The PDK used here is IHP SG13G2 with a modified .lib file: the timing, capacitance and power values were changed, while the .lef, .gds and wire RC files are unchanged. All results below are for the modified .lib, and differ from what the original PDK gives.

$ cat src/rtl/uart_tx_parity_pkg.sv
// Shared UART definitions: state encoding, frame bit levels and parity helper.
// Used by the Tx path here and by the Rx parity checker.
package uart_tx_parity_pkg;

    localparam int UART_DATA_WIDTH = 8;

    localparam logic [2:0] IDLE   = 3'd0;
    localparam logic [2:0] START  = 3'd1;
    localparam logic [2:0] DATA   = 3'd2;
    localparam logic [2:0] PARITY = 3'd3;
    localparam logic [2:0] STOP   = 3'd4;

    typedef enum logic [2:0] {
        ST_IDLE   = IDLE,
        ST_START  = START,
        ST_DATA   = DATA,
        ST_PARITY = PARITY,
        ST_STOP   = STOP
    } tx_state_t;

    localparam logic START_BIT = 1'b0;
    localparam logic STOP_BIT  = 1'b1;

    // Wide input so any word width up to 64 can be zero-extended in; padding zeros keep parity.
    function automatic logic even_parity(input logic [63:0] data);
        return ^data;
    endfunction

endpackage

$ cat src/rtl/uart_tx_parity_baud_counter.sv
// Bit-period timer: counts 0..CLKS_PER_BIT-1 while enabled, pulses bit_done on the last count.
// One-cycle-registered count, bit_done is decoded from it; clear holds the count at zero.
module baud_counter #(
    parameter int CLKS_PER_BIT = 16
) (
    input  logic clk,
    input  logic reset,
    input  logic clear,
    output logic bit_done
);

    localparam int CW = (CLKS_PER_BIT > 1) ? $clog2(CLKS_PER_BIT) : 1;
    localparam logic [CW-1:0] LAST = CW'(CLKS_PER_BIT - 1);

    logic [CW-1:0] count;

    always_ff @(posedge clk) begin
        if (reset || clear) begin
            count <= '0;
        end else if (count == LAST) begin
            count <= '0;
        end else begin
            count <= count + 1'b1;
        end
    end

    assign bit_done = !clear && (count == LAST);

endmodule

$ cat src/rtl/uart_tx_parity.sv
// UART transmitter: start, LSB-first data, even parity, one stop bit; first bit one cycle after accept.
// Accepts only when tx_ready is high; tx_start while busy is dropped, nothing is queued.
module uart_tx_parity
    import uart_tx_parity_pkg::*;
#(
    parameter int INPUT_DATA_WIDTH = UART_DATA_WIDTH,
    parameter int CLKS_PER_BIT     = 16
) (
    input  logic                        clk,
    input  logic                        reset,
    input  logic [INPUT_DATA_WIDTH-1:0] tx_data,
    input  logic                        tx_start,
    output logic                        tx_ready,
    output logic                        serial_out,
    output logic                        is_parity_stage
);

    localparam int W   = INPUT_DATA_WIDTH;
    localparam int BCW = (W > 1) ? $clog2(W) : 1;
    localparam logic [BCW-1:0] LAST_BIT = BCW'(W - 1);

    tx_state_t      state;
    logic [W-1:0]   shift_reg;
    logic [BCW-1:0] bit_cnt;
    logic           parity_value;
    logic           bit_done;
    logic           baud_clear;

    // Timer is held at zero while idle so the start bit gets a full period from the accept.
    assign baud_clear = (state == ST_IDLE);

    baud_counter #(
        .CLKS_PER_BIT(CLKS_PER_BIT)
    ) u_baud (
        .clk     (clk),
        .reset   (reset),
        .clear   (baud_clear),
        .bit_done(bit_done)
    );

    always_ff @(posedge clk) begin
        if (reset) begin
            state           <= ST_IDLE;
            shift_reg       <= '0;
            bit_cnt         <= '0;
            parity_value    <= 1'b0;
            serial_out      <= STOP_BIT;
            tx_ready        <= 1'b1;
            is_parity_stage <= 1'b0;
        end else begin
            case (state)
                ST_IDLE: begin
                    if (tx_start) begin
                        shift_reg    <= tx_data;
                        parity_value <= even_parity(64'(tx_data));
                        serial_out   <= START_BIT;
                        tx_ready     <= 1'b0;
                        state        <= ST_START;
                    end
                end
                ST_START: begin
                    if (bit_done) begin
                        serial_out <= shift_reg[0];
                        shift_reg  <= shift_reg >> 1;
                        bit_cnt    <= '0;
                        state      <= ST_DATA;
                    end
                end
                ST_DATA: begin
                    if (bit_done) begin
                        if (bit_cnt == LAST_BIT) begin
                            bit_cnt         <= '0;
                            serial_out      <= parity_value;
                            is_parity_stage <= 1'b1;
                            state           <= ST_PARITY;
                        end else begin
                            bit_cnt    <= bit_cnt + 1'b1;
                            serial_out <= shift_reg[0];
                            shift_reg  <= shift_reg >> 1;
                        end
                    end
                end
                ST_PARITY: begin
                    if (bit_done) begin
                        serial_out      <= STOP_BIT;
                        is_parity_stage <= 1'b0;
                        state           <= ST_STOP;
                    end
                end
                ST_STOP: begin
                    if (bit_done) begin
                        tx_ready <= 1'b1;
                        state    <= ST_IDLE;
                    end
                end
                default: begin
                    serial_out      <= STOP_BIT;
                    tx_ready        <= 1'b1;
                    is_parity_stage <= 1'b0;
                    state           <= ST_IDLE;
                end
            endcase
        end
    end

endmodule
$ cat config.mk
export PLATFORM = ihp-sg13g2
export DESIGN_NAME = uart_tx_parity
export DESIGN_NICKNAME = d
export VERILOG_FILES = /design/src/rtl/uart_tx_parity_pkg.sv /design/src/rtl/uart_tx_parity_baud_counter.sv /design/src/rtl/uart_tx_parity.sv
export SDC_FILE = /design/constraint.sdc
export NUM_CORES = 1
export LEC_CHECK = 0
export BUFFER_PORTS_ARGS = -buffer_cell sg13g2_buf_1
export CAP_MARGIN = 20
export CORE_MARGIN = 20
export CORE_UTILIZATION = 55
export DETAILED_ROUTE_END_ITERATION = 10
export LIB_FILES = /design/modified/sg13g2_stdcell_typ_1p20V_25C.lib
export PLACE_DENSITY_LB_ADDON = 0.12
export SKIP_LAST_GASP = 1
export SLEW_MARGIN = 20
export SYNTH_ARGS = -nofsm -noshare
export SYNTH_HDL_FRONTEND = slang
export SYNTH_SLANG_ARGS = --single-unit
$ cat constraint.sdc
create_clock -name clk -period 2.4 [get_ports clk]
set_input_delay 0.12 -clock clk [delete_from_list [all_inputs] [get_ports clk]]
set_output_delay 0.12 -clock clk [all_outputs]
set_load 0.02 [all_outputs]
$ cat ihp-sg13g2_excerpts/config.mk
# Some lines of ihp-sg13g2/config.mk
# The design's config.mk overrides what is set with ?=.
export DONT_USE_CELLS += \
sg13g2_lgcp_1 \
sg13g2_sighold \
sg13g2_slgcp_1 \
sg13g2_dfrbp_2
export IO_PLACER_V ?= Metal2
export IO_PLACER_H ?= Metal3
export CORE_MARGIN ?= 17.5
export PLACE_DENSITY ?= 0.65
export MIN_ROUTING_LAYER    ?= Metal2
export MAX_ROUTING_LAYER    ?= Metal5
$ cat ihp-sg13g2_excerpts/tech.lef
# Some lines of ihp-sg13g2/lef/sg13g2_tech.lef
LAYER Metal2
  TYPE ROUTING ;
  DIRECTION VERTICAL ;
  PITCH 0.48 ;
  WIDTH 0.20 ;
END Metal2
LAYER Metal3
  TYPE ROUTING ;
  DIRECTION HORIZONTAL ;
  PITCH 0.42 ;
  WIDTH 0.20 ;
END Metal3
LAYER Metal4
  TYPE ROUTING ;
  DIRECTION VERTICAL ;
  PITCH 0.48 ;
  WIDTH 0.20 ;
END Metal4
LAYER Metal5
  TYPE ROUTING ;
  DIRECTION HORIZONTAL ;
  PITCH 0.42 ;
  WIDTH 0.20 ;
END Metal5
# Some lines of ihp-sg13g2/lef/sg13g2_stdcell.lef
SITE CoreSite
  CLASS CORE ;
  SIZE 0.48 BY 3.78 ;
END CoreSite
$ cat ihp-sg13g2_excerpts/setRC.tcl
# Some lines of ihp-sg13g2/setRC.tcl
# kohm/um and pF/um, for estimates until the routed wires are extracted.
set_layer_rc -layer Metal2 -resistance 2.53519E-03 -capacitance 1.69121E-04
set_layer_rc -layer Metal3 -resistance 1.54329E-03 -capacitance 1.82832E-04
set_layer_rc -layer Metal4 -resistance 6.31424E-04 -capacitance 1.66454E-04
set_layer_rc -layer Metal5 -resistance 6.84051E-04 -capacitance 8.57431E-05
set_wire_rc -signal -resistance 2.07259E-03 -capacitance 1.73072E-04
set_wire_rc -clock -resistance 2.48603E-03 -capacitance 1.44812E-04
$ cat ihp-sg13g2_excerpts/modified/cells.lib
/* modified .lib: these are not the original PDK's values */
/* An excerpt, not the whole library; the values are the modified ones that the flow read. Cells:
   for some kinds of gate, the type with the most instances after synthesis. It also covers part of
   the worst setup path after layout. Some of that path's arcs have their delay table, with only the
   index points near the path's slews and loads. Of an arc's conditions, only those that set its
   delay on the path are kept. The other tables are samples, cut to their first index points.
   Everything else is left out. */
/* /design/modified/sg13g2_stdcell_typ_1p20V_25C.lib (modified) */
library (sg13g2_stdcell_typ_1p20V_25C) {
  delay_model : table_lookup;
  capacitive_load_unit (1,pf);
  leakage_power_unit : "1pW";
  time_unit : "1ns";
  voltage_unit : "1V";
  nom_voltage : 1.2;
  power_lut_template (POWER_7x7ds1) {
    variable_1 : input_transition_time;
    variable_2 : total_output_net_capacitance;
  }
  lu_table_template (TIMING_DELAY_7x7ds1) {
    variable_1 : input_net_transition;
    variable_2 : total_output_net_capacitance;
  }
  power_lut_template (passive_POWER_7x1ds1) {
    variable_1 : input_transition_time;
  }
  cell (sg13g2_a21oi_1) {
    area : 9.072;
    cell_leakage_power : 87.0025;
    pin (Y) {
      direction : "output";
      function : "!((A1*A2)+B1)";
      timing () {
        related_pin : "A2";
        timing_sense : negative_unate;
        timing_type : combinational;
        cell_fall (TIMING_DELAY_7x7ds1) {
          index_1 ("0.0186, 0.0966, 0.174");
          index_2 ("0.001, 0.0234");
          values ( \
            "0.0271104, 0.0857107", \
            "0.0449656, 0.108861", \
            "0.0567027, 0.128912" \
          );
        }
      }
      internal_power () {
        related_pin : "B1";
        rise_power (POWER_7x7ds1) {
          index_1 ("0.0186, 0.0966");
          index_2 ("0.001, 0.0234, 0.039");
          values ( \
            "0.00222683, 0.00267113, 0.00263014", \
            "0.0021678, 0.00242401, 0.0024717" \
          );
        }
      }
    }
    pin (A1) {
      direction : "input";
      capacitance : 0.00337559;
    }
    pin (A2) {
      direction : "input";
      capacitance : 0.00341543;
    }
    pin (B1) {
      direction : "input";
      capacitance : 0.00322368;
    }
  }
  cell (sg13g2_a21oi_2) {
    area : 14.5152;
    pin (Y) {
      direction : "output";
      function : "!((A1*A2)+B1)";
      timing () {
        related_pin : "A2";
        timing_sense : negative_unate;
        timing_type : combinational;
        cell_rise (TIMING_DELAY_7x7ds1) {
          index_1 ("0.0186, 0.0966");
          index_2 ("0.001, 0.0468");
          values ( \
            "0.0316171, 0.115148", \
            "0.0487001, 0.135691" \
          );
        }
      }
    }
    pin (A1) {
      direction : "input";
      capacitance : 0.0065106;
    }
    pin (A2) {
      direction : "input";
      capacitance : 0.00680991;
    }
    pin (B1) {
      direction : "input";
      capacitance : 0.00631692;
    }
  }
  cell (sg13g2_and2_1) {
    area : 9.072;
    cell_leakage_power : 116.969;
    pin (X) {
      direction : "output";
      function : "(A*B)";
      timing () {
        related_pin : "A";
        timing_sense : positive_unate;
        timing_type : combinational;
        cell_rise (TIMING_DELAY_7x7ds1) {
          index_1 ("0.0186, 0.0966, 0.174");
          index_2 ("0.001, 0.0234, 0.039");
          values ( \
            "0.053701, 0.109416, 0.144816", \
            "0.0797746, 0.136278, 0.171616", \
            "0.0968849, 0.154058, 0.189579" \
          );
        }
      }
    }
    pin (A) {
      direction : "input";
      capacitance : 0.0033816;
    }
    pin (B) {
      direction : "input";
      capacitance : 0.00337304;
    }
  }
  cell (sg13g2_buf_1) {
    area : 7.2576;
    cell_leakage_power : 61.7775;
    pin (X) {
      direction : "output";
      function : "A";
      timing () {
        related_pin : "A";
        timing_sense : positive_unate;
        timing_type : combinational;
        cell_rise (TIMING_DELAY_7x7ds1) {
          index_1 ("0.0186, 0.0966");
          index_2 ("0.0234, 0.039, 0.0648");
          values ( \
            "0.108396, 0.149358, 0.21697", \
            "0.140274, 0.181302, 0.248809" \
          );
        }
      }
    }
    pin (A) {
      direction : "input";
      capacitance : 0.0028066;
    }
  }
  cell (sg13g2_dfrbpq_1) {
    area : 48.9888;
    cell_leakage_power : 270.573;
    pin (Q) {
      direction : "output";
      function : "IQ";
      timing () {
        related_pin : "CLK";
        timing_sense : non_unate;
        timing_type : rising_edge;
        cell_fall (TIMING_DELAY_7x7ds1) {
          index_1 ("0.0186, 0.0966");
          index_2 ("0.001, 0.0234, 0.039");
          values ( \
            "0.101828, 0.138018, 0.160862", \
            "0.12665, 0.162923, 0.185858" \
          );
        }
      }
    }
    pin (CLK) {
      direction : "input";
      capacitance : 0.0034898;
      internal_power () {
        rise_power (passive_POWER_7x1ds1) {
          index_1 ("0.0186, 0.0966, 0.174");
          values ( \
            "0.00994212, 0.00959445, 0.00961821" \
          );
        }
      }
    }
    pin (D) {
      direction : "input";
      capacitance : 0.00178872;
    }
    pin (RESET_B) {
      direction : "input";
      capacitance : 0.00640919;
    }
    ff (IQ,IQN) {
      clear : "RESET_B'";
      clocked_on : "CLK";
      next_state : "D";
    }
  }
  cell (sg13g2_inv_1) {
    area : 5.4432;
    cell_leakage_power : 40.322;
    pin (Y) {
      direction : "output";
      function : "!(A)";
      timing () {
        related_pin : "A";
        timing_sense : negative_unate;
        timing_type : combinational;
        cell_rise (TIMING_DELAY_7x7ds1) {
          index_1 ("0.0186, 0.0966");
          index_2 ("0.001, 0.0234");
          values ( \
            "0.0189195, 0.0781051", \
            "0.0366467, 0.117189" \
          );
        }
      }
    }
    pin (A) {
      direction : "input";
      capacitance : 0.00289612;
    }
  }
  cell (sg13g2_mux2_1) {
    area : 18.144;
    cell_leakage_power : 152.73;
    pin (X) {
      direction : "output";
      function : "(!S*A0)+(S*A1)";
      timing () {
        related_pin : "S";
        timing_sense : negative_unate;
        timing_type : combinational;
        when : "(A0 * !A1)";
        cell_fall (TIMING_DELAY_7x7ds1) {
          index_1 ("0.174, 0.3294");
          index_2 ("0.001, 0.0234");
          values ( \
            "0.177805, 0.238421", \
            "0.205879, 0.266582" \
          );
        }
      }
      internal_power () {
        related_pin : "S";
        rise_power (POWER_7x7ds1) {
          index_1 ("0.0186, 0.0966");
          index_2 ("0.001, 0.0234, 0.039");
          values ( \
            "0.00798756, 0.00832249, 0.00834669", \
            "0.00790718, 0.00822512, 0.00827651" \
          );
        }
      }
    }
    pin (A0) {
      direction : "input";
      capacitance : 0.00316983;
    }
    pin (A1) {
      direction : "input";
      capacitance : 0.00328846;
    }
    pin (S) {
      direction : "input";
      capacitance : 0.00575735;
    }
  }
  cell (sg13g2_nand2_1) {
    area : 7.2576;
    pin (Y) {
      direction : "output";
      function : "!(A*B)";
      timing () {
        related_pin : "B";
        timing_sense : negative_unate;
        timing_type : combinational;
        cell_rise (TIMING_DELAY_7x7ds1) {
          index_1 ("0.0186, 0.0966");
          index_2 ("0.001, 0.0234, 0.039");
          values ( \
            "0.0180058, 0.0613612, 0.0908045", \
            "0.0355209, 0.0907616, 0.121049" \
          );
        }
      }
    }
    pin (A) {
      direction : "input";
      capacitance : 0.00297251;
    }
    pin (B) {
      direction : "input";
      capacitance : 0.00306746;
    }
  }
  cell (sg13g2_nand2b_1) {
    area : 9.072;
    cell_leakage_power : 52.7334;
    pin (Y) {
      direction : "output";
      function : "!(!A_N*B)";
      timing () {
        related_pin : "A_N";
        timing_sense : positive_unate;
        timing_type : combinational;
        cell_fall (TIMING_DELAY_7x7ds1) {
          index_1 ("0.0966, 0.174");
          index_2 ("0.001, 0.0234");
          values ( \
            "0.0645035, 0.130211", \
            "0.0780912, 0.144001" \
          );
        }
      }
    }
    pin (A_N) {
      direction : "input";
      capacitance : 0.00230945;
    }
    pin (B) {
      direction : "input";
      capacitance : 0.00311613;
    }
  }
  cell (sg13g2_nor3_1) {
    area : 9.072;
    cell_leakage_power : 63.7063;
    pin (Y) {
      direction : "output";
      function : "!(A+B+C)";
      timing () {
        related_pin : "A";
        timing_sense : negative_unate;
        timing_type : combinational;
        cell_rise (TIMING_DELAY_7x7ds1) {
          index_1 ("0.0186, 0.0966, 0.174");
          index_2 ("0.001, 0.0234");
          values ( \
            "0.0905846, 0.32521", \
            "0.120761, 0.357521", \
            "0.139088, 0.383126" \
          );
        }
      }
    }
    pin (A) {
      direction : "input";
      capacitance : 0.00364329;
    }
    pin (B) {
      direction : "input";
      capacitance : 0.00365693;
    }
    pin (C) {
      direction : "input";
      capacitance : 0.0035075;
    }
  }
  cell (sg13g2_o21ai_1) {
    area : 9.072;
    cell_leakage_power : 56.988;
    pin (Y) {
      direction : "output";
      function : "!((A1+A2)*B1)";
      timing () {
        related_pin : "A1";
        timing_sense : negative_unate;
        timing_type : combinational;
        cell_rise (TIMING_DELAY_7x7ds1) {
          index_1 ("0.0186, 0.0966, 0.174");
          index_2 ("0.001, 0.0234");
          values ( \
            "0.070852, 0.237045", \
            "0.101069, 0.271394", \
            "0.120717, 0.300791" \
          );
        }
      }
    }
    pin (A1) {
      direction : "input";
      capacitance : 0.00350641;
    }
    pin (A2) {
      direction : "input";
      capacitance : 0.00347422;
    }
    pin (B1) {
      direction : "input";
      capacitance : 0.00333802;
    }
  }
  cell (sg13g2_or4_1) {
    area : 14.5152;
    cell_leakage_power : 67.0189;
    pin (X) {
      direction : "output";
      function : "(A+B+C+D)";
      timing () {
        related_pin : "A";
        timing_sense : positive_unate;
        timing_type : combinational;
        cell_rise (TIMING_DELAY_7x7ds1) {
          index_1 ("0.0186, 0.0966");
          index_2 ("0.001, 0.0234");
          values ( \
            "0.047285, 0.0960337", \
            "0.077441, 0.126083" \
          );
        }
      }
    }
    pin (A) {
      direction : "input";
      capacitance : 0.00266549;
    }
    pin (B) {
      direction : "input";
      capacitance : 0.00257206;
    }
    pin (C) {
      direction : "input";
      capacitance : 0.00253832;
    }
    pin (D) {
      direction : "input";
      capacitance : 0.00245376;
    }
  }
  cell (sg13g2_tiehi) {
    area : 7.2576;
    cell_leakage_power : 31.3557;
    pin (L_HI) {
      direction : "output";
      function : "1";
    }
  }
  cell (sg13g2_xnor2_1) {
    area : 14.5152;
    cell_leakage_power : 81.8021;
    pin (Y) {
      direction : "output";
      function : "!(A^B)";
      timing () {
        related_pin : "A";
        timing_sense : non_unate;
        timing_type : combinational;
        cell_rise (TIMING_DELAY_7x7ds1) {
          index_1 ("0.0186, 0.0966, 0.174");
          index_2 ("0.001, 0.0234");
          values ( \
            "0.0565719, 0.193872", \
            "0.0852153, 0.227326", \
            "0.103009, 0.256222" \
          );
        }
      }
    }
    pin (A) {
      direction : "input";
      capacitance : 0.00640884;
    }
    pin (B) {
      direction : "input";
      capacitance : 0.00580067;
    }
  }
}
# results with the modified .lib
# Word-level counts from Yosys, hierarchy flattened
# Index checks and enable logic that the tools add are counted.
# classes
n_lt_le_gt_ge,0
n_addsub,2
shifts,0
n_mul,0
mux,26
n_eq_ne,13
n_bitwise,3
reduce_logical,17
div_mod_pow,0
# op_table
cell,n
64-bit parity,1
8-bit 2-to-1 mux,4
3-bit 2-to-1 mux,8
8-bit one-hot mux with 3 select lines,1
3-bit one-hot mux with 5 select lines,1
"2-bit inequality test, second input constant",7
5-bit AND reduction,2
1-bit 2-to-1 mux,8
"3-bit by 2-bit equality test with 1-bit output, second input constant",2
"3-bit equality test, second input constant",2
1-bit one-hot mux with 3 select lines,2
3-bit one-hot mux with 2 select lines,1
3-bit AND reduction,2
6-bit AND reduction,1
3-bit OR reduction,2
1-bit one-hot mux with 5 select lines,1
"4-bit by 1-bit adder with 4-bit output, second input constant",1
"4-bit equality test, second input constant",1
4-bit AND reduction,1
"3-bit by 1-bit adder with 3-bit output, second input constant",1
"3-bit by 1-bit equality test with 1-bit output, second input constant",1
3-bit zero test,1
1-bit NOT,3
3-bit nonzero test,1
other kinds (6),6
# word_totals
latch_bits,0
memories,0
mem_bits_ro,0
elab_cells,69
ram_bits,0
reg_bits,22

# Longest topological paths before layout
# logic_depth
ltp_word,5
ltp_mapped,7

# Hierarchy
# Synthesis repeated with hierarchy kept, for this count alone.
# unflattened
hier_cells,145
area_unflattened_um2,2414.9
# modules_own_cells
module,cells_each,area_each_um2,instances
uart_tx_parity,129,2093.7,1
baud_counter,16,321.1,1

# Worst setup path after synthesis
# No wires, ideal clock.
# synth_path
path_type,register -> register
start,register u_baud.count[1]
end,register shift_reg[7]
arrival_ps,709
setup_ps,79
required_time_ps,2321
synth_period_minus_slack_ps,788
path_buffers,2
path_slack_ps,1612
path_stages_with_launch,8
path_cell_list,dfrbpq_1 -> and4_1 -> buf_8 -> nand4_1 -> a21oi_2 -> buf_8 -> nand3b_1 -> a21oi_1
# synth_between
elab_chain_cells,4
# synth_lines
element,line_no,rtl
from (decl),uart_tx_parity_baud_counter.sv:15,logic [CW-1:0] count;
from (signal assigned),uart_tx_parity_baud_counter.sv:23,count <= count + 1'b1;
4-bit equality test (*),uart_tx_parity_baud_counter.sv:27,assign bit_done = !clear && (count == LAST);
1-bit logical AND (*),uart_tx_parity_baud_counter.sv:27,
2-bit inequality test (no source line),--,
5-bit AND reduction (no source line) (*),--,
to (signal assigned),uart_tx_parity.sv:54,shift_reg <= tx_data;
to (signal assigned),uart_tx_parity.sv:64,shift_reg <= shift_reg >> 1;
to (signal assigned),uart_tx_parity.sv:79,shift_reg <= shift_reg >> 1;
to (decl),uart_tx_parity.sv:23,logic [W-1:0] shift_reg;
# Mark *: on every way between the ends. The rest lies on a longest branch, timed or not.
# A chain may end at the register's enable or synchronous reset.

# Worst setup path after layout
# layout_path
start,register state[0]
end,register shift_reg[2]
# layout_between
elab_chain_cells,5
# layout_lines
element,line_no,rtl
from (decl),uart_tx_parity.sv:22,tx_state_t state;
from (signal assigned),uart_tx_parity.sv:43,state <= ST_IDLE;
from (signal assigned),uart_tx_parity.sv:58,state <= ST_START;
from (signal assigned),uart_tx_parity.sv:66,state <= ST_DATA;
3-bit zero test,"uart_tx_parity.sv:30, uart_tx_parity.sv:51",
1-bit zero test,uart_tx_parity_baud_counter.sv:27,
1-bit logical AND,uart_tx_parity_baud_counter.sv:27,
2-bit inequality test (no source line),--,
5-bit AND reduction (no source line),--,
# Several ways; a longest one is shown, not always the timed one.

# Cells and area after synthesis, for the excerpt's cell types
# synth_cell_usage
lib_cell,n,total_area_um2
dfrbpq_1,22,1077.8
a21oi_1,19,172.4
nand2b_1,15,136.1
nand2_1,12,87.1
xnor2_1,9,130.6
mux2_1,8,145.2
nor3_1,8,72.6
o21ai_1,7,63.5
buf_1,5,36.3
and2_1,3,27.2
inv_1,3,16.3
a21oi_2,2,29.0
or4_1,1,14.5
tiehi,1,7.3
other types (15),31,380.9
total,146,2396.7

# Slew, load and delay along the final worst setup path
# With extracted wires. A load is pins plus wire; the timer also models wire resistance, so a delay can differ from the table's value at that load.
# layout_launch
path_type,register -> register
launch_clock_arrival_ns,0.2097
# layout_path_arcs
lib_cell,arc,edge_in_out,wire_delay_in_ns,input_slew_ns,load_cap_pF,arc_delay_ns
dfrbpq_1,CLK->Q,rise->fall,0.0000,0.0858,0.0213,0.1558
buf_1,A->X,fall->fall,0.0003,0.0482,0.0339,0.1353
buf_1,A->X,fall->fall,0.0007,0.1040,0.0337,0.1571
nand2b_1,A_N->Y,fall->fall,0.0002,0.1036,0.0080,0.0864
a21oi_2,A2->Y,fall->rise,0.0001,0.0467,0.0084,0.0515
buf_1,A->X,rise->rise,0.0001,0.0464,0.0544,0.2008
mux2_1,S->X,rise->fall,0.0006,0.2123,0.0037,0.1921
nand2_1,B->Y,fall->rise,0.0000,0.0339,0.0061,0.0317
a21oi_1,A2->Y,rise->fall,0.0001,0.0268,0.0032,0.0348
# layout_capture
arrival_ns,1.2573
required_time_ns,2.5172
path_slack_ns,1.2600

# results with the modified .lib
==> metrics.md <==
| Metric | Value |
|---|---|
| Status | finished, final reports clean |
| Total grt overflow | 0 |
| Post-synthesis cell count | ~150 |
| Lkg Pwr | roughly 50 nW |
| Number of cell rows | 16 |
| GRT Total Usage | 0.05371 |
| Endpoint class of the critical path | flop |
| First drt pass iteration count | 4 |
| Netlist Area Pre-Place | 2397 um2 |
| Clock buffer depth | 2 |
| Mux cell area share after synthesis | 0.06056 |
| Hold Crit Start | tx_data[7] |
| Core area | a little under 4000 um2 |
| DR iter-0 viols | about 100 |
| Syn Area/Cell | 16.42 um2 |
| Die area | ~11,000 um2 |
| Sequential area share after synthesis | 0.4497 |
| Pwr dens | approximately 250 nW/um2 |
| Fin cells | 191 |
| CTS H-tree lvls | 2 |
| Peak VDD IR | about 0.0044 V |
| Largest family of logic cells by synthesized area | simple AND/OR/NAND/NOR gates |
| Reg2reg setup slack | around 1.3 ns |
| DRT antenna net count | 0 |
| Pin count of the biggest net entering global routing | 9 |
| Hold Path End | shift_reg[7] |
| Final setup fails | 0 |
| Reg2Reg Depth | 8 |
| DR WL/cell | 19.90 um |
| Post-CTS Repair Setup Buffers | 0 |
| Reg-to-reg endpoint | shift_reg[2] |
| Inserted Diodes | 0 |
| CTS tree | done |
| CP Class | flop to flop |
| Setup Skew | between 0.02 and 0.025 ns |
| Clock latency on the worst-skew pair | approximately 0.21 ns |
| Placed cells | 184 |
| Max Slew Vio Count | 0 |
| CP required | approximately 2.5 ns |
| Post-synthesis register bit count | 22 |
| Synth area leader | dfrbpq_1 |
| Max-fanout violation count | 0 |
| Hold buffer count at cts | 0 |
| Simple-gate share of the synthesized area | 0.2218 |
| Post-synth top area share | 0.4497 |
| Initial Utilization | 0.6026 |
| Max Clk Rate | 877.2 MHz |
| Tap Cells | 0 |
| Yosys warns | 1 |
| Via count | roughly 1,100 |
| Worst hold stages | 3 |
| Worst slew margin | 0.8395 |
| Max Cap Violations | 0 |
| Total wire length | 3801 um |
| P&R area growth vs syn | 11.81% |
| DIE HEIGHT | about 110 um |
| Clk sinks | 22 |
| DRC Markers | 0 |
| Final hold vios | 0 |
| Worst hold path type | input pin to flop |
| RSZ-0062 raised after global routing | no |
| # nets final | approximately 200 |
| Compound-Gate Fraction of Synth Area | 0.1408 |
| Cts bufs inserted | 5 |
| IO buf count | 13 |
| Least-Margin Pin Slew | 0.4025 ns |
| Via count normalized by instance count | 5.791 |
| R2r startpoint | state[0] |
| Post-synth cell types | 29 |
| # resized after CTS | 0 |
| Share of layout cells above drive strength 1 | 0.05236 |
| Clock transition at path regs | about 0.090 ns |
| Setup tns final | 0 ns |
| Die Wd | around 110 um |
| Largest cells by area after synthesis | dfrbpq_1 45%, a21oi_1 7.2%, mux2_1 6.1% |
| Root Buffer | buf_2 |
| Top Ports | 14 |
| Antenna violations before repair | 0 |
| Max FFs per register | 8 |
| Global-route wire length before repair | 6451 um |
| Number of global-route vias before repair | 1,113 |
| Data arrival time of the worst path | 1.26 ns |
| Final Critical Period | 1.140 ns |
| Post-synthesis xor/xnor area fraction | 0.06662 |
| RD Place Congestion | about 0.48 |
| Critical Path Fanout Max | 8 |
| Final Cycle Share | 0.4750 |
| Setup crit start kind | flop |
| DP HPWL | slightly below 3000 um |
## routing by layer
layer,up-vias,global-route usage,wire [um]
Metal5,-,0,10
Metal2,496,0.1348,1944
Metal1,591,-,-
Metal3,17,0.08558,1794
Metal4,2,0.0008838,52
## cell families after synthesis
family | count (synthesis)
simple gates | 58
compound gates | 34
flops | 22
buf+inv | 12
xor+xnor | 11
mux | 8
other cells | 1
## power breakdown
part	switching, mW	total, mW	internal (mW)
clock network	0.0906	0.148	0.0572
logic	0.0410	0.0734	0.0324
registers	0.00663	0.462	0.455
total	0.138	0.683	0.545
## per-stage QoR
stage	setup slack (ns)	total power, mW	util	cell area, um2	hold slack [ns]
5_1_grt	1.184	0.7145	0.6738	2680	0.07921
4_1_cts	1.265	0.6869	0.6738	2680	0.08263
2_1_floorplan	1.612	0.5270	-	2549	0.1788
3_5_place_dp	1.315	0.5434	0.6578	2616	0.1881
6_report	1.260	0.6829	0.6738	2680	0.08507
3_3_place_gp	1.350	0.5419	0.6578	2616	0.1864
## cells in the final DEF (no fill, tap or decap), drive strengths merged
cell type	synthesis	final
a21o	2	2
a21oi	21	21
a221oi	1	1
a22oi	3	3
and2	3	3
and3	1	1
and4	1	1
buf	9	33
dfrbpq	22	22
inv	3	3
mux2	8	8
nand2	12	12
nand2b	15	15
nand3	4	4
nand3b	3	3
nand4	2	2
nor2	5	5
nor2b	1	1
nor3	8	8
nor4	2	2
o21ai	7	7
or4	1	1
tiehi	1	22
xnor2	9	9
xor2	2	2
## cells in the mapped netlist (all sizes together)
master	n
dfrbpq	22
a21oi	21
nand2b	15
nand2	12
buf	9
xnor2	9
mux2	8
nor3	8
o21ai	7
nor2	5
nand3	4
a22oi	3
and2	3
inv	3
nand3b	3
a21o	2
nand4	2
nor4	2
xor2	2
a221oi	1
and3	1
and4	1
nor2b	1
or4	1
tiehi	1
## critical path: stages (launching register included)
cell and delay (ns):
dfrbpq_1 0.16, buf_1 0.14, buf_1 0.16, nand2b_1 0.09, a21oi_2 0.05, buf_1 0.20, mux2_1 0.19, nand2_1 0.03
a21oi_1 0.03
## worst max-delay path by stage
stage / from / to / slack (ns) / depth (start not counted)
after floorplan: u_baud.count[1] / shift_reg[7] / 1.61 / 7
after global placement: state[0] / shift_reg[6] / 1.35 / 8
after detailed placement: state[0] / shift_reg[6] / 1.31 / 8
after CTS: state[0] / shift_reg[2] / 1.27 / 8
after global routing: state[0] / shift_reg[1] / 1.18 / 8
final: state[0] / shift_reg[2] / 1.26 / 8
## final cells by class
type                            instances  area [um2]
Multi-Input combinational cell        111        1174
Tie cell                               22       159.7
Inverter                                3       16.33
Sequential cell                        22        1078
Timing Repair Buffer                   26       188.7
Clock buffer                            7       63.50
Fill cell                             207        1297
Power figures use the tool's default switching activity.
